## config.mk

```make
export PLATFORM = asap7
export DESIGN_NAME = hazard_scoreboard
export DESIGN_NICKNAME = d
export VERILOG_FILES = /design/src/rtl/hazard_scoreboard.sv
export SDC_FILE = /design/constraint.sdc
export NUM_CORES = 1
export LEC_CHECK = 0
export BUFFER_PORTS_ARGS = -buffer_cell BUFx2_ASAP7_75t_R
export CAP_MARGIN = 15
export CORE_UTILIZATION = 45
export CORNER = TC
export CTS_CLUSTER_DIAMETER = 50
export CTS_CLUSTER_SIZE = 12
export DETAILED_ROUTE_END_ITERATION = 7
export GPL_TIMING_DRIVEN = 0
export HOLD_SLACK_MARGIN = 3.0
export PLACE_DENSITY = 0.77
export SLEW_MARGIN = 20
export SYNTH_ARGS = -nofsm -noshare
export SYNTH_HDL_FRONTEND = slang
export SYNTH_SLANG_ARGS = --single-unit
```

## constraint.sdc

```tcl
# times in ps, capacitances in fF
create_clock -name clk -period 1210 [get_ports clk]
set_input_delay 121 -clock clk [delete_from_list [all_inputs] [get_ports clk]]
set_output_delay 121 -clock clk [all_outputs]
set_load 1 [all_outputs]
```

## src/rtl/hazard_scoreboard.sv

```systemverilog
// Decode-stage scoreboard tracking in-flight multi-cycle writes; stalls ID on RAW/WAW/capacity hazards.
// Hazard and alloc outputs are combinational from registered entry state; ex_ready low holds ID without allocating.
module hazard_scoreboard #(
  parameter int NUM_ENTRIES = 4,
  parameter int TAG_W       = $clog2(NUM_ENTRIES),
  parameter bit MEM_FWD     = 1'b1,
  parameter int CNT_W       = 32
) (
  input  logic                   clk,
  input  logic                   rst,
  input  logic [31:0]            id_instr,
  input  logic                   id_valid,
  input  logic                   id_flush,
  input  logic                   ex_ready,
  input  logic                   cmp_valid,
  input  logic [TAG_W-1:0]       cmp_tag,
  output logic                   bubble,
  output logic                   alloc,
  output logic [TAG_W-1:0]       alloc_tag,
  output logic [NUM_ENTRIES-1:0] busy,
  output logic                   full,
  output logic [CNT_W-1:0]       stall_count
);

  localparam logic [6:0] OP_LUI   = 7'b0110111;
  localparam logic [6:0] OP_AUIPC = 7'b0010111;
  localparam logic [6:0] OP_JAL   = 7'b1101111;
  localparam logic [6:0] OP_JALR  = 7'b1100111;
  localparam logic [6:0] OP_BR    = 7'b1100011;
  localparam logic [6:0] OP_LOAD  = 7'b0000011;
  localparam logic [6:0] OP_STORE = 7'b0100011;
  localparam logic [6:0] OP_IMM   = 7'b0010011;
  localparam logic [6:0] OP_REG   = 7'b0110011;

  logic [NUM_ENTRIES-1:0] valid_q, valid_d;
  logic [4:0]             rd_q  [NUM_ENTRIES];
  logic [NUM_ENTRIES-1:0] cls_q;
  logic [CNT_W-1:0]       stall_q, stall_d;

  logic [6:0] opcode;
  logic [4:0] rs1, rs2, rd;
  logic [6:0] funct7;
  logic       use_rs1, use_rs2, is_store, is_load, producer;
  logic       raw, waw, cap, issue;
  logic [NUM_ENTRIES-1:0] cmp_hit;
  logic [TAG_W-1:0]       free_tag;

  assign opcode = id_instr[6:0];
  assign rd     = id_instr[11:7];
  assign rs1    = id_instr[19:15];
  assign rs2    = id_instr[24:20];
  assign funct7 = id_instr[31:25];

  assign is_store = (opcode == OP_STORE);
  assign is_load  = (opcode == OP_LOAD);
  assign use_rs1  = (opcode == OP_JALR) || is_load || (opcode == OP_IMM) ||
                    is_store || (opcode == OP_BR) || (opcode == OP_REG);
  assign use_rs2  = is_store || (opcode == OP_BR) || (opcode == OP_REG);
  // class bit: 1 = load, 0 = M-extension op
  assign producer = (rd != 5'd0) &&
                    (is_load || ((opcode == OP_REG) && (funct7 == 7'b0000001)));

  always_comb begin
    raw     = 1'b0;
    waw     = 1'b0;
    cmp_hit = '0;
    for (int i = 0; i < NUM_ENTRIES; i++) begin
      logic live, m1, m2;
      cmp_hit[i] = cmp_valid && (cmp_tag == TAG_W'(i));
      live = valid_q[i] && !cmp_hit[i];
      m1   = use_rs1 && (rd_q[i] == rs1);
      // loads feeding store data are covered by the memory forwarding path
      m2   = use_rs2 && (rd_q[i] == rs2) && !(MEM_FWD && is_store && cls_q[i]);
      raw  = raw || (live && (m1 || m2));
      waw  = waw || (live && producer && (rd_q[i] == rd));
    end
  end

  always_comb begin
    free_tag = '0;
    for (int i = NUM_ENTRIES - 1; i >= 0; i--) begin
      if (!valid_q[i]) free_tag = TAG_W'(i);
    end
  end

  assign full      = &valid_q;
  assign busy      = valid_q;
  assign cap       = producer && full;
  assign bubble    = id_valid && !id_flush && (raw || waw || cap);
  assign issue     = id_valid && !id_flush && !bubble && ex_ready;
  assign alloc     = issue && producer;
  assign alloc_tag = alloc ? free_tag : '0;
  assign stall_count = stall_q;

  always_comb begin
    valid_d = valid_q & ~cmp_hit;
    for (int i = 0; i < NUM_ENTRIES; i++) begin
      if (alloc && (free_tag == TAG_W'(i))) valid_d[i] = 1'b1;
    end
    stall_d = stall_q;
    if (bubble && !(&stall_q)) stall_d = stall_q + CNT_W'(1);
  end

  always_ff @(posedge clk) begin
    if (rst) begin
      valid_q <= '0;
      stall_q <= '0;
    end else begin
      valid_q <= valid_d;
      stall_q <= stall_d;
    end
  end

  always_ff @(posedge clk) begin
    for (int i = 0; i < NUM_ENTRIES; i++) begin
      if (alloc && (free_tag == TAG_W'(i))) begin
        rd_q[i]  <= rd;
        cls_q[i] <= is_load;
      end
    end
  end

endmodule

```

-- Yosys cells after proc, flatten, opt, wreduce, memory -nomap -nowiden
Memories as Yosys holds them, arrays and structs flattened.
Cells that the tools add are included.
- RAM bits: 20
- register bits after elaboration: 40
- memories kept: 1
- $add $sub $neg: 1
- multiplexer cells: 26
- reductions and logical operators: 88
- eq/ne operators: 25
- bitwise operators: 2
- memories (name ; depth ; bits a word ; read ports ; clocked after Yosys merged registers in ; write ports ; line ; RTL):
    rd_q ; 4 ; 5 ; 4 ; 0 ; 1 ; 36 ; logic [4:0] rd_q [NUM_ENTRIES];
- operator list (operator ; number):
    == test 5 bit ; 12
    logical AND 1 bit ; 49
    adder 32 x 1 -> 32 bit (second input constant) ; 1
    AND reduction 32 bit ; 1
    logical OR 1 bit ; 20
    2-to-1 mux 2 bit ; 8
    2-to-1 mux 1 bit ; 15
    2-to-1 mux 5 bit ; 3
    OR reduction 5 bit ; 3
    == test 7 x 6 -> 1 bit (second input constant) ; 2
    == test 7 bit (second input constant) ; 2
    logical NOT 1 bit ; 11
    == test 2 bit (second input constant) ; 4
    == test 7 x 1 -> 1 bit (second input constant) ; 1
    == test 7 x 2 -> 1 bit (second input constant) ; 1
    == test 7 x 5 -> 1 bit (second input constant) ; 1
    nonzero test 5 bit ; 1
    bitwise AND 4 bit ; 1
    == test 2 x 1 -> 1 bit (second input constant) ; 2
    logical NOT 2 bit ; 2
    NOT 4 bit ; 1
    AND reduction 4 bit ; 1

-- Longest topological paths before layout
Gate-level depths: netlist (run 1).
- depth in word-level cells: 26
- mapped depth: 11
- mapped depth without buffers: 8

-- Worst setup path after synthesis (run 1)
No wires, ideal clock.
- kind: input to output
- start: input id_instr[1]
- end: output bubble
- required time: 1089.0 ps
- slack: 672.6 ps
- buffers on the path: 2
- arrival time: 416.4 ps
- cell stages on the path: 9
- cells stage by stage: NAND2x1 OR3x1 OR5x1 AO32x1 OR3x1 AO21x1 BUFx2 BUFx2 AND2x2
- cells in the longest elaborated chain, start to end: 15
- elaborated cells on any way between the ends: 62
- those cells by class: 6 x eq/ne; 56 x reduce/logical
- ends and longest elaborated chain (item ; line ; RTL):
    start: declaration ; 11 ; input logic [31:0] id_instr,
    == test 7 bit / == test 7 x 2 -> 1 bit (equally long branches) ; 56, 55 ;
    logical OR 1 bit (3 in a row) ; 56 ; assign use_rs1 = (opcode == OP_JALR) || is_load || (opcode == OP_IMM) ||
    logical OR 1 bit (2 in a row) ; 57 ; is_store || (opcode == OP_BR) || (opcode == OP_REG);
    logical AND 1 bit ; 71 ; m1 = use_rs1 && (rd_q[i] == rs1);
    logical OR 1 bit ; 74 ; raw = raw || (live && (m1 || m2));
    logical AND 1 bit ; 74 ;
    logical OR 1 bit (3 in a row) ; 74 ;
    logical OR 1 bit ; 89 ; assign bubble = id_valid && !id_flush && (raw || waw || cap);
    logical OR 1 bit (*) ; 89 ;
    logical AND 1 bit (*) ; 89 ;
    end: declaration ; 17 ; output logic bubble,
Every way passes the cells marked *; elsewhere a longest branch is shown, timed or not.

-- Final worst setup path (run 1)
- start: input id_instr[5]
- end: output bubble
Same word-level chain as after synthesis.

==> results of run 1 <==
==> area by class of cell <==
type                       count  area share, %
inverter                      60           3.83
buffer                        26           2.92
clock buffer                  11           2.07
timing repair buffer          71           7.52
multi-input combinational    329           54.1
clock inverter                 5          0.572
sequential                    60           25.4
tap                           84           3.56
==> worst max-delay path by stage <==
stage	from	endpoint	slack, ps	depth (start not counted)
CTS	id_instr[5]	bubble	599	11
floorplan	id_instr[1]	bubble	673	9
global route	id_instr[5]	bubble	587	11
finish	id_instr[5]	bubble	597	11
global placement	id_instr[5]	bubble	603	11
detailed placement	id_instr[5]	bubble	600	11
==> power by group <==
group          leakage [nW]  switching (W)  internal (W)
registers              13.0    0.000000448     0.0000588
clock network          2.29      0.0000242     0.0000242
logic                  47.7     0.00000624    0.00000757
total                  63.0      0.0000309     0.0000905
==> layer usage <==
layer | up-vias | share of wire (%)
M1 | 1832 | -
M6 | 0 | 0
M5 | 0 | 5.0
M7 | - | 0
M3 | 364 | 48
M2 | 2473 | 36
M4 | 69 | 10
==> cells in the mapped netlist (4+ instances only) <==
cell type,instances,share of area [%]
OA21x2,31,5.3
OA31x2,4,1.5
AND4x1,25,4.3
OR2x2,7,1.0
OR5x1,15,2.9
XOR2x2,60,16
INVx1,59,4.3
AOI21x1,10,2.0
AOI211x1,4,1.2
NAND2x1,17,2.5
AO21x1,25,3.7
OR4x1,14,2.4
OAI21x1,16,3.1
AND5x1,7,1.4
DFFHQNx1,60,29
NOR2x1,17,2.5
OR3x1,22,3.2
AND3x1,39,5.7
BUFx2,24,2.9
==> layout by cell type (no fill, tap or decap), drive strengths merged, types with 7 or more instances in the layout <==
| master | count |
|---|---|
| AND4 | 26 |
| NAND2 | 18 |
| OR5 | 15 |
| AND5 | 7 |
| OR3 | 23 |
| AND3 | 40 |
| INV | 65 |
| AOI21 | 10 |
| OR4 | 14 |
| OAI21 | 16 |
| AO21 | 25 |
| NOR2 | 17 |
| OA21 | 31 |
| OR2 | 7 |
| DFFHQN | 60 |
| BUF | 108 |
| XOR2 | 60 |
==> metrics by stage <==
step | area, um^2 | instances | setup WS [ps] | total power [W] | util (%)
2_1_floorplan | 59.4 | 475 | 673 | 0.0000714 | -
3_3_place_gp | 67.0 | 630 | 603 | 0.0000753 | 51.6
3_5_place_dp | 67.0 | 630 | 600 | 0.0000755 | 51.6
4_1_cts | 68.9 | 646 | 599 | 0.000122 | 53.0
5_1_grt | 68.9 | 646 | 587 | 0.000124 | 53.0
6_report | 68.9 | 646 | 597 | 0.000121 | 53.0
==> flip-flops by register name, indices dropped and copies added, names as in the netlist <==
signal and flops:
busy 4, stall_count 32, rd_q 20, cls_q 4
==> cells by family (layout without fill, tap and decap cells) <==
group / after synthesis / in the layout
AO/OA/AOI/OAI: 97 / 97
flip-flops: 60 / 60
buffers and inverters: 86 / 173
AND/OR/NAND/NOR: 172 / 172
XOR/XNOR: 60 / 60
==> impl_metrics.env, run 1 <==
export IMPL_first_iter_violations=105
export IMPL_drc=0
export IMPL_drt_m2_wl_um=505
export IMPL_syn_area_per_cell_um2=0.125
export IMPL_grt_busiest_layer="M2"
export IMPL_endpoint_kind="output port"
export IMPL_setup_viol=0
export IMPL_synth_distinct_cells=31
export IMPL_port_buffers=71
export IMPL_postSynth_asyncResetShare_pct=0
export IMPL_holdWs_ps=51.7
export IMPL_rrSetupSlack_ps=774
export IMPL_finalMaxSlewViolations=0
export IMPL_yosys_area_share_adder_pct=0
export IMPL_wl_per_cell_um=2.15
export IMPL_ctsResizeCount=0
export IMPL_crit_top_cell="BUFx2"
export IMPL_synthToLayoutAreaGrowth_pct=15.9
export IMPL_m2_usage_pct=20.3
export IMPL_ir_worst_vdd_mv=0.722
export IMPL_ys_ff_latch=60
export IMPL_power_density_nw_per_um2=1760
export IMPL_synthXorXnorAreaFrac_pct=16.2
export IMPL_insertion_delay_ps=64
export IMPL_die_area_um2=182
export IMPL_dr_wl_m3_um=673
export IMPL_grt_ovfl_total=0
export IMPL_path_buf_inv=5
export IMPL_synth_compound_area_share_pct=18.7
export IMPL_netlist_area_um2=59.4
export IMPL_grt_util_m4_pct=3.27
export IMPL_grt_max_degree=12
export IMPL_synth_ff_type="DFFHQNx1"
export IMPL_post_drt_via_cell_ratio=7.33
export IMPL_crit_required_ps=1089
export IMPL_grt_total_usage_pct=9.50
export IMPL_gp_congestion=0.593
export IMPL_start_util_pct=45.8
export IMPL_hold_path_class="register to register"
export IMPL_r2r_end="stall_count[3]"
export IMPL_fin_crit_ps=613
export IMPL_hold_violations=0
export IMPL_r2r_cells=9
export IMPL_die_y_um=13.5
export IMPL_synth_fp_nets=515
export IMPL_cts_sinks=60
export IMPL_min_delay_start="cls_q[0]"
export IMPL_crit_path_max_incr_delay_ps=52
export IMPL_diodes=0
export IMPL_drtAntennaViolNets=0
export IMPL_clock_skew_ps=4.38
export IMPL_drive_above_1_share_pct=40.4
export IMPL_fill_cells=696
export IMPL_hold_end="cls_q[0]"
export IMPL_crit_family="simple AND/OR/NAND/NOR gates"
export IMPL_cts_setup_buffers=0
export IMPL_drt_pass1_iter_count=4
export IMPL_synthCells=475
export IMPL_multi_input_area_um2=37.3
export IMPL_cts_buffers=9
export IMPL_cp_arrival_ps=492
export IMPL_rsz0062_at_grt="false"
export IMPL_hold_path_depth=1
export IMPL_gr_usage_m3_pct=19.1
export IMPL_crit_slowest_cell="OR5x1"
export IMPL_fmax_mhz=1630
export IMPL_clock_path_buffers=2
export IMPL_htreeDepth=3
export IMPL_outcome="complete, no violations"
export IMPL_tightest_slew_ps=91.3
export IMPL_io_pins=81
export IMPL_cp_start_kind="input pin"
export IMPL_wl_m4_um=142
export IMPL_num_vias=4738
export IMPL_crit_chain="BUFx2 -> INVx1 -> OR3x1 -> OR5x1 -> AO32x1 -> OR3x1 -> AO21x1 -> BUFx2 -> BUFx2 -> AND2x2 -> BUFx2"
export IMPL_synth_simple_gate_area_share_pct=27.8
export IMPL_routed_wl_um=1390
export IMPL_crit_type="input pin to output port"
export IMPL_cts_hold_buf=0
export IMPL_relSlewSlack_pct=71.5
export IMPL_dp_hpwl_um=1080
export IMPL_drv_cap=0
export IMPL_rr_startpoint="stall_count[0]"
export IMPL_die_w_um=13.5
export IMPL_grt_pass1_wl_um=2180
export IMPL_synth_comb_area_leader="simple AND/OR/NAND/NOR gates"
export IMPL_final_setup_tns_ps=0
export IMPL_clock_root_buffer="BUFx4"
export IMPL_cts_tree="built"
export IMPL_fin_crit_sh_pct=50.7
export IMPL_seq_area_um2=17.5
export IMPL_cts_clk_slew_worst_paths_ps=22
export IMPL_core_area_um2=130
export IMPL_fin_nets=597
export IMPL_yosysSeqAreaShare_pct=29.4
export IMPL_yosys_warnings=1
export IMPL_row_count=42
export IMPL_p_leak_nw=63.0
export IMPL_path_max_fanout=10
export IMPL_grt_pass1_vias=4521
Power figures use the tool's default switching activity.
==> run 2, diff against run 1 <==
--- a/config.mk
+++ b/config.mk
@@ -14,7 +14,7 @@
 export DETAILED_ROUTE_END_ITERATION = 7
 export GPL_TIMING_DRIVEN = 0
 export HOLD_SLACK_MARGIN = 3.0
-export PLACE_DENSITY = 0.77
+export PLACE_DENSITY = 0.79
 export SLEW_MARGIN = 20
 export SYNTH_ARGS = -nofsm -noshare
 export SYNTH_HDL_FRONTEND = slang
==> constraint.sdc (replaced) <==
# times in ps, capacitances in fF
create_clock -name clk -period 545 [get_ports clk]
set_input_delay 54.5 -clock clk [delete_from_list [all_inputs] [get_ports clk]]
set_output_delay 54.5 -clock clk [all_outputs]
set_load 1 [all_outputs]
==> run 2 against run 1 <==
Die area stayed put. Non-clock buffer count stayed put. Count of clock-buffer cells in the layout up 3. Utilization increased by 0.60 points. Worst hold slack got worse by 25 ps.
==> impl_metrics.env, run 2 (same netlist as run 1, synthesis figures left out) <==
export IMPL_outcome="complete, no violations"
export IMPL_hold_path_class="input pin to register"
export IMPL_grt_max_degree=12
export IMPL_wl_per_cell_um=2.15
export IMPL_synthToLayoutAreaGrowth_pct=17.2
export IMPL_switchingPower_w=0.0000674
export IMPL_drive_above_1_share_pct=40.4
export IMPL_routed_wl_um=1390
export IMPL_grt_total_usage_pct=9.40
export IMPL_swShare_pct=22.0
export IMPL_crit_chain="INVx1 -> OA31x2 -> AND4x1 -> OR4x1 -> OR3x1 -> AO21x1 -> BUFx2 -> BUFx2 -> AND2x2 -> BUFx2"
export IMPL_seq_area_um2=17.5
export IMPL_grt_ovfl_total=0
export IMPL_crit_slowest_cell="DFFHQNx1"
export IMPL_start_util_pct=45.8
export IMPL_crit_path_max_incr_delay_ps=63
export IMPL_intPower_w=0.000238
export IMPL_fin_crit_ps=521
export IMPL_drt_pass1_iter_count=4
export IMPL_diodes=0
export IMPL_drtAntennaViolNets=0
export IMPL_cts_sinks=60
export IMPL_fin_crit_sh_pct=95.7
export IMPL_final_setup_tns_ps=0
export IMPL_drc=0
export IMPL_comb_power_share_pct=10.1
export IMPL_cts_setup_buffers=0
export IMPL_gp_congestion=0.574
export IMPL_dr_wl_m3_um=673
export IMPL_ctsResizeCount=0
export IMPL_seq_power_share_pct=43.0
export IMPL_cp_arrival_ps=467
export IMPL_multi_input_area_um2=37.3
export IMPL_io_pins=81
export IMPL_cp_start_kind="register"
export IMPL_insertion_delay_ps=65
export IMPL_wl_m4_um=169
export IMPL_cts_clk_slew_worst_paths_ps=24
export IMPL_die_w_um=13.5
export IMPL_clock_root_buffer="BUFx4"
export IMPL_cts_tree="built"
export IMPL_fmax_mhz=1920
export IMPL_fill_cells=627
export IMPL_die_area_um2=182
export IMPL_tightest_slew_ps=90.3
export IMPL_final_cell_mix="96 x BUFx2, 60 x XOR2x2, 60 x DFFHQNx1"
export IMPL_fin_nets=597
export IMPL_cts_hold_buf=0
export IMPL_largest_reg_flops=32
export IMPL_path_max_fanout=10
export IMPL_post_drt_via_cell_ratio=7.42
export IMPL_final_common_cell="BUFx2"
export IMPL_drv_cap=0
export IMPL_row_count=42
export IMPL_htreeDepth=3
export IMPL_crit_family="buffers and inverters"
export IMPL_num_vias=4794
export IMPL_ir_worst_vdd_mv=1.98
export IMPL_endpoint_kind="output port"
export IMPL_setup_viol=0
export IMPL_cts_buffers=9
export IMPL_first_iter_violations=74
export IMPL_worst_slack_ps=23.6
export IMPL_rsz0062_at_grt="false"
export IMPL_clock_path_buffers=2
export IMPL_crit_type="register to output port"
export IMPL_die_y_um=13.5
export IMPL_finalMaxSlewViolations=0
export IMPL_power_density_nw_per_um2=4390
export IMPL_relSlewSlack_pct=71.8
export IMPL_grt_pass1_vias=4478
export IMPL_pwr_share_clk_pct=46.9
export IMPL_p_leak_nw=64.4
export IMPL_grt_pass1_wl_um=2160
export IMPL_port_buffers=71
export IMPL_crit_required_ps=491
export IMPL_drt_m2_wl_um=484
export IMPL_clock_skew_ps=5.05
export IMPL_dp_slack_ps=67.7
export IMPL_highest_layer="M5"
export IMPL_hold_violations=0
export IMPL_core_area_um2=130
export IMPL_crit_top_cell="BUFx2"
export IMPL_dp_hpwl_um=1080
export IMPL_path_buf_inv=4
run 2: worst paths after layout:
| kind | endpoint | slack, ps | start | cells past startpoint |
|---|---|---|---|---|
| worst max-delay path | bubble | 24 | busy[2] | 10 |
| worst min-delay path | stall_count[16] | 27 | rst | 3 |
| worst max register to register | stall_count[3] | 109 | stall_count[0] | 9 |
| worst min register to register | cls_q[0] | 55 | cls_q[0] | 1 |
run 2: layout make-up:
| cell class | instances | share of cell area, % |
|---|---|---|
| clock buffers | 14 | 3.48 |
| well taps | 84 | 3.52 |
| repair buffers | 71 | 7.43 |
| plain buffers | 26 | 2.89 |
| multi-input cells | 329 | 53.5 |
| clock inverters | 2 | 0.251 |
| inverters | 60 | 3.79 |
| flip-flops and latches | 60 | 25.1 |
run 2: routing by layer:
metal	GRT usage, %	vias up
M7	0	-
M2	20.2	2527
M1	-	1832
M6	0	0
M5	3.23	0
M4	3.80	62
M3	18.7	373
run 2: power groups by stage:
stage	combinational, W	sequential [W]	clock, W
after global placement	0.0000302	0.000137	0
after floorplan	0.0000217	0.000137	0
after CTS	0.0000307	0.000132	0.000144
after detailed placement	0.0000306	0.000137	0
after global routing	0.0000320	0.000132	0.000150
final	0.0000308	0.000132	0.000144
run 2: worst register-to-register path, stage by stage (launching register included):
cell,delay [ps]
DFFHQNx1,71
OR5x1,61
OR5x1,56
OR4x1,49
OR3x2,48
OR2x2,36
BUFx6f,27
AND4x2,27
NAND3x1,22
AND3x2,31
run 2: through the flow:
step | util, % | instances | hold slack, ps | power (W) | area [um^2]
floorplan | - | 475 | 48.9 | 0.000159 | 59.4
global placement | 51.6 | 630 | 54.5 | 0.000167 | 67.0
detailed placement | 51.6 | 630 | 56.3 | 0.000168 | 67.0
CTS | 53.6 | 646 | 26.5 | 0.000306 | 69.6
global route | 53.6 | 646 | 24.9 | 0.000313 | 69.6
finish | 53.6 | 646 | 26.9 | 0.000306 | 69.6
==> run 3, diff against run 2 <==
--- a/config.mk
+++ b/config.mk
@@ -14,7 +14,7 @@
 export DETAILED_ROUTE_END_ITERATION = 7
 export GPL_TIMING_DRIVEN = 0
 export HOLD_SLACK_MARGIN = 3.0
-export PLACE_DENSITY = 0.79
+export PLACE_DENSITY = 0.77
 export SLEW_MARGIN = 20
 export SYNTH_ARGS = -nofsm -noshare
 export SYNTH_HDL_FRONTEND = slang
==> constraint.sdc (replaced) <==
# times in ps, capacitances in fF
create_clock -name clk -period 530 [get_ports clk]
set_input_delay 53 -clock clk [delete_from_list [all_inputs] [get_ports clk]]
set_output_delay 53 -clock clk [all_outputs]
set_load 1 [all_outputs]
==> run 3 against run 2 <==
Count of clock-buffer cells in the layout shrank 3. Routed wire length up 0.36%. Sequential power barely moved. Worst setup slack lost 3.5 ps. Worst hold slack worse by 0.70 ps. Cell area decreased by 1.1%. Flip-flop and latch count unchanged. Global-route usage rose by 0.10 points. Total power decreased by 9.4%. Largest power group is now registers. Clock skew down 0.62 ps. Largest cell class unchanged.
==> impl_metrics.env, run 3 (same netlist as run 1, synthesis figures left out) <==
export IMPL_outcome="complete, no violations"
export IMPL_first_iter_violations=112
export IMPL_r2r_cells=9
export IMPL_cp_start_kind="register"
export IMPL_grt_total_usage_pct=9.50
export IMPL_finalMaxSlewViolations=0
export IMPL_drtAntennaViolNets=0
export IMPL_rrSetupSlack_ps=94
export IMPL_cp_startpoint="busy[0]"
export IMPL_grt_pass1_wl_um=2180
export IMPL_cp_arrival_ps=457
export IMPL_drv_cap=0
export IMPL_die_w_um=13.5
export IMPL_routed_wl_um=1390
export IMPL_crit_required_ps=477
export IMPL_row_count=42
export IMPL_grt_max_degree=12
export IMPL_grt_ovfl_total=0
export IMPL_hold_path_class="input pin to register"
export IMPL_setup_viol=0
export IMPL_dp_hpwl_um=1080
export IMPL_crit_path_end="bubble"
export IMPL_io_pins=81
export IMPL_power_density_nw_per_um2=4020
export IMPL_ir_worst_vdd_mv=1.65
export IMPL_cts_hold_buf=0
export IMPL_holdWs_ps=26.2
export IMPL_fin_nets=597
export IMPL_cts_sinks=60
export IMPL_drt_pass1_iter_count=4
export IMPL_clock_root_buffer="BUFx4"
export IMPL_htreeDepth=3
export IMPL_drive_above_1_share_pct=40.4
export IMPL_gp_congestion=0.593
export IMPL_p_leak_nw=63.1
export IMPL_grt_pass1_vias=4521
export IMPL_r2r_end="stall_count[3]"
export IMPL_cts_clk_slew_worst_paths_ps=23
export IMPL_wl_per_cell_um=2.16
export IMPL_path_max_fanout=10
export IMPL_hold_violations=0
export IMPL_synthToLayoutAreaGrowth_pct=15.9
export IMPL_rsz0062_at_grt="false"
export IMPL_clock_skew_ps=4.43
export IMPL_num_vias=4762
export IMPL_drc=0
export IMPL_core_area_um2=130
export IMPL_tightest_slew_ps=91.0
export IMPL_cts_tree="built"
export IMPL_final_setup_tns_ps=0
export IMPL_clock_path_buffers=2
export IMPL_fill_cells=699
export IMPL_final_cell_mix="95 x BUFx2, 60 x XOR2x2, 60 x DFFHQNx1"
export IMPL_fin_crit_sh_pct=96.2
export IMPL_insertion_delay_ps=64
export IMPL_relSlewSlack_pct=71.6
export IMPL_diodes=0
export IMPL_cts_buffers=9
export IMPL_port_buffers=71
export IMPL_fin_crit_ps=510
export IMPL_largest_reg_flops=32
export IMPL_final_common_cell="BUFx2"
export IMPL_die_y_um=13.5
export IMPL_die_area_um2=182
export IMPL_fmax_mhz=1960
export IMPL_post_drt_via_cell_ratio=7.37
export IMPL_rr_startpoint="stall_count[0]"
export IMPL_crit_type="register to output port"
export IMPL_endpoint_kind="output port"
export IMPL_start_util_pct=45.8
==> run 3: worst min path at each step <==
stage          startpoint              end  slack, ps  cells after the start
4_1_cts               rst  stall_count[16]         25                      3
2_1_floorplan    cls_q[0]         cls_q[0]         49                      1
5_1_grt               rst  stall_count[16]         24                      3
6_report              rst  stall_count[16]         26                      3
3_3_place_gp     cls_q[0]         cls_q[0]         50                      1
3_5_place_dp     cls_q[0]         cls_q[0]         51                      1
==> run 3: per-stage QoR <==
stage	util (%)	setup slack, ps	total power, W	cell area [um^2]	instances
6_report	53.1	20.1	0.000277	68.9	646
5_1_grt	53.1	0.550	0.000284	68.9	646
4_1_cts	53.0	4.67	0.000278	68.9	646
3_5_place_dp	51.6	56.4	0.000172	67.0	630
3_3_place_gp	51.6	59.2	0.000172	67.0	630
2_1_floorplan	-	118	0.000163	59.4	475
==> run 3: area by class of cell <==
| class | count | area [um^2] | area share (%) |
|---|---|---|---|
| Multi-Input combinational cell | 329 | 37.3 | 54.1 |
| Sequential cell | 60 | 17.5 | 25.4 |
| Timing Repair Buffer | 71 | 5.18 | 7.51 |
| Inverter | 60 | 2.64 | 3.83 |
| Tap cell | 84 | 2.45 | 3.56 |
| Buffer | 26 | 2.03 | 2.94 |
| Clock buffer | 11 | 1.43 | 2.07 |
| Clock inverter | 5 | 0.394 | 0.572 |
==> run 3: what timing repair did <==
item                                    CTS  global route
setup buffers                             0             0
resized for setup                         0             1
endpoints found under the setup margin    0             1
==> run 3: critical path, cell delays in order (launching register included) <==
cell	delay [ps]
DFFHQNx1	51
BUFx2	30
INVx2	16
OA31x2	37
AND4x1	19
OR4x1	43
OR3x1	36
AO21x1	34
BUFx2	38
BUFx3	38
AND2x2	29
BUFx2	19
==> run 3: power breakdown <==
part / switching [W] / internal (W) / total, W / leakage, nW
Sequential: 0.00000102 / 0.000134 / 0.000135 / 13.0
Clock: 0.0000551 / 0.0000552 / 0.000110 / 2.29
Combinational: 0.0000143 / 0.0000173 / 0.0000316 / 47.8
==> run 3: metal layers <==
layer / track usage (%) / routed length [um] / vias to the layer above
M3: 19.1 / 676 / 366
M1: - / - / 1832
M2: 20.3 / 503 / 2494
M5: 3.67 / 68 / 0
M7: 0 / 0 / -
M6: 0 / 0 / 0
M4: 3.27 / 145 / 70
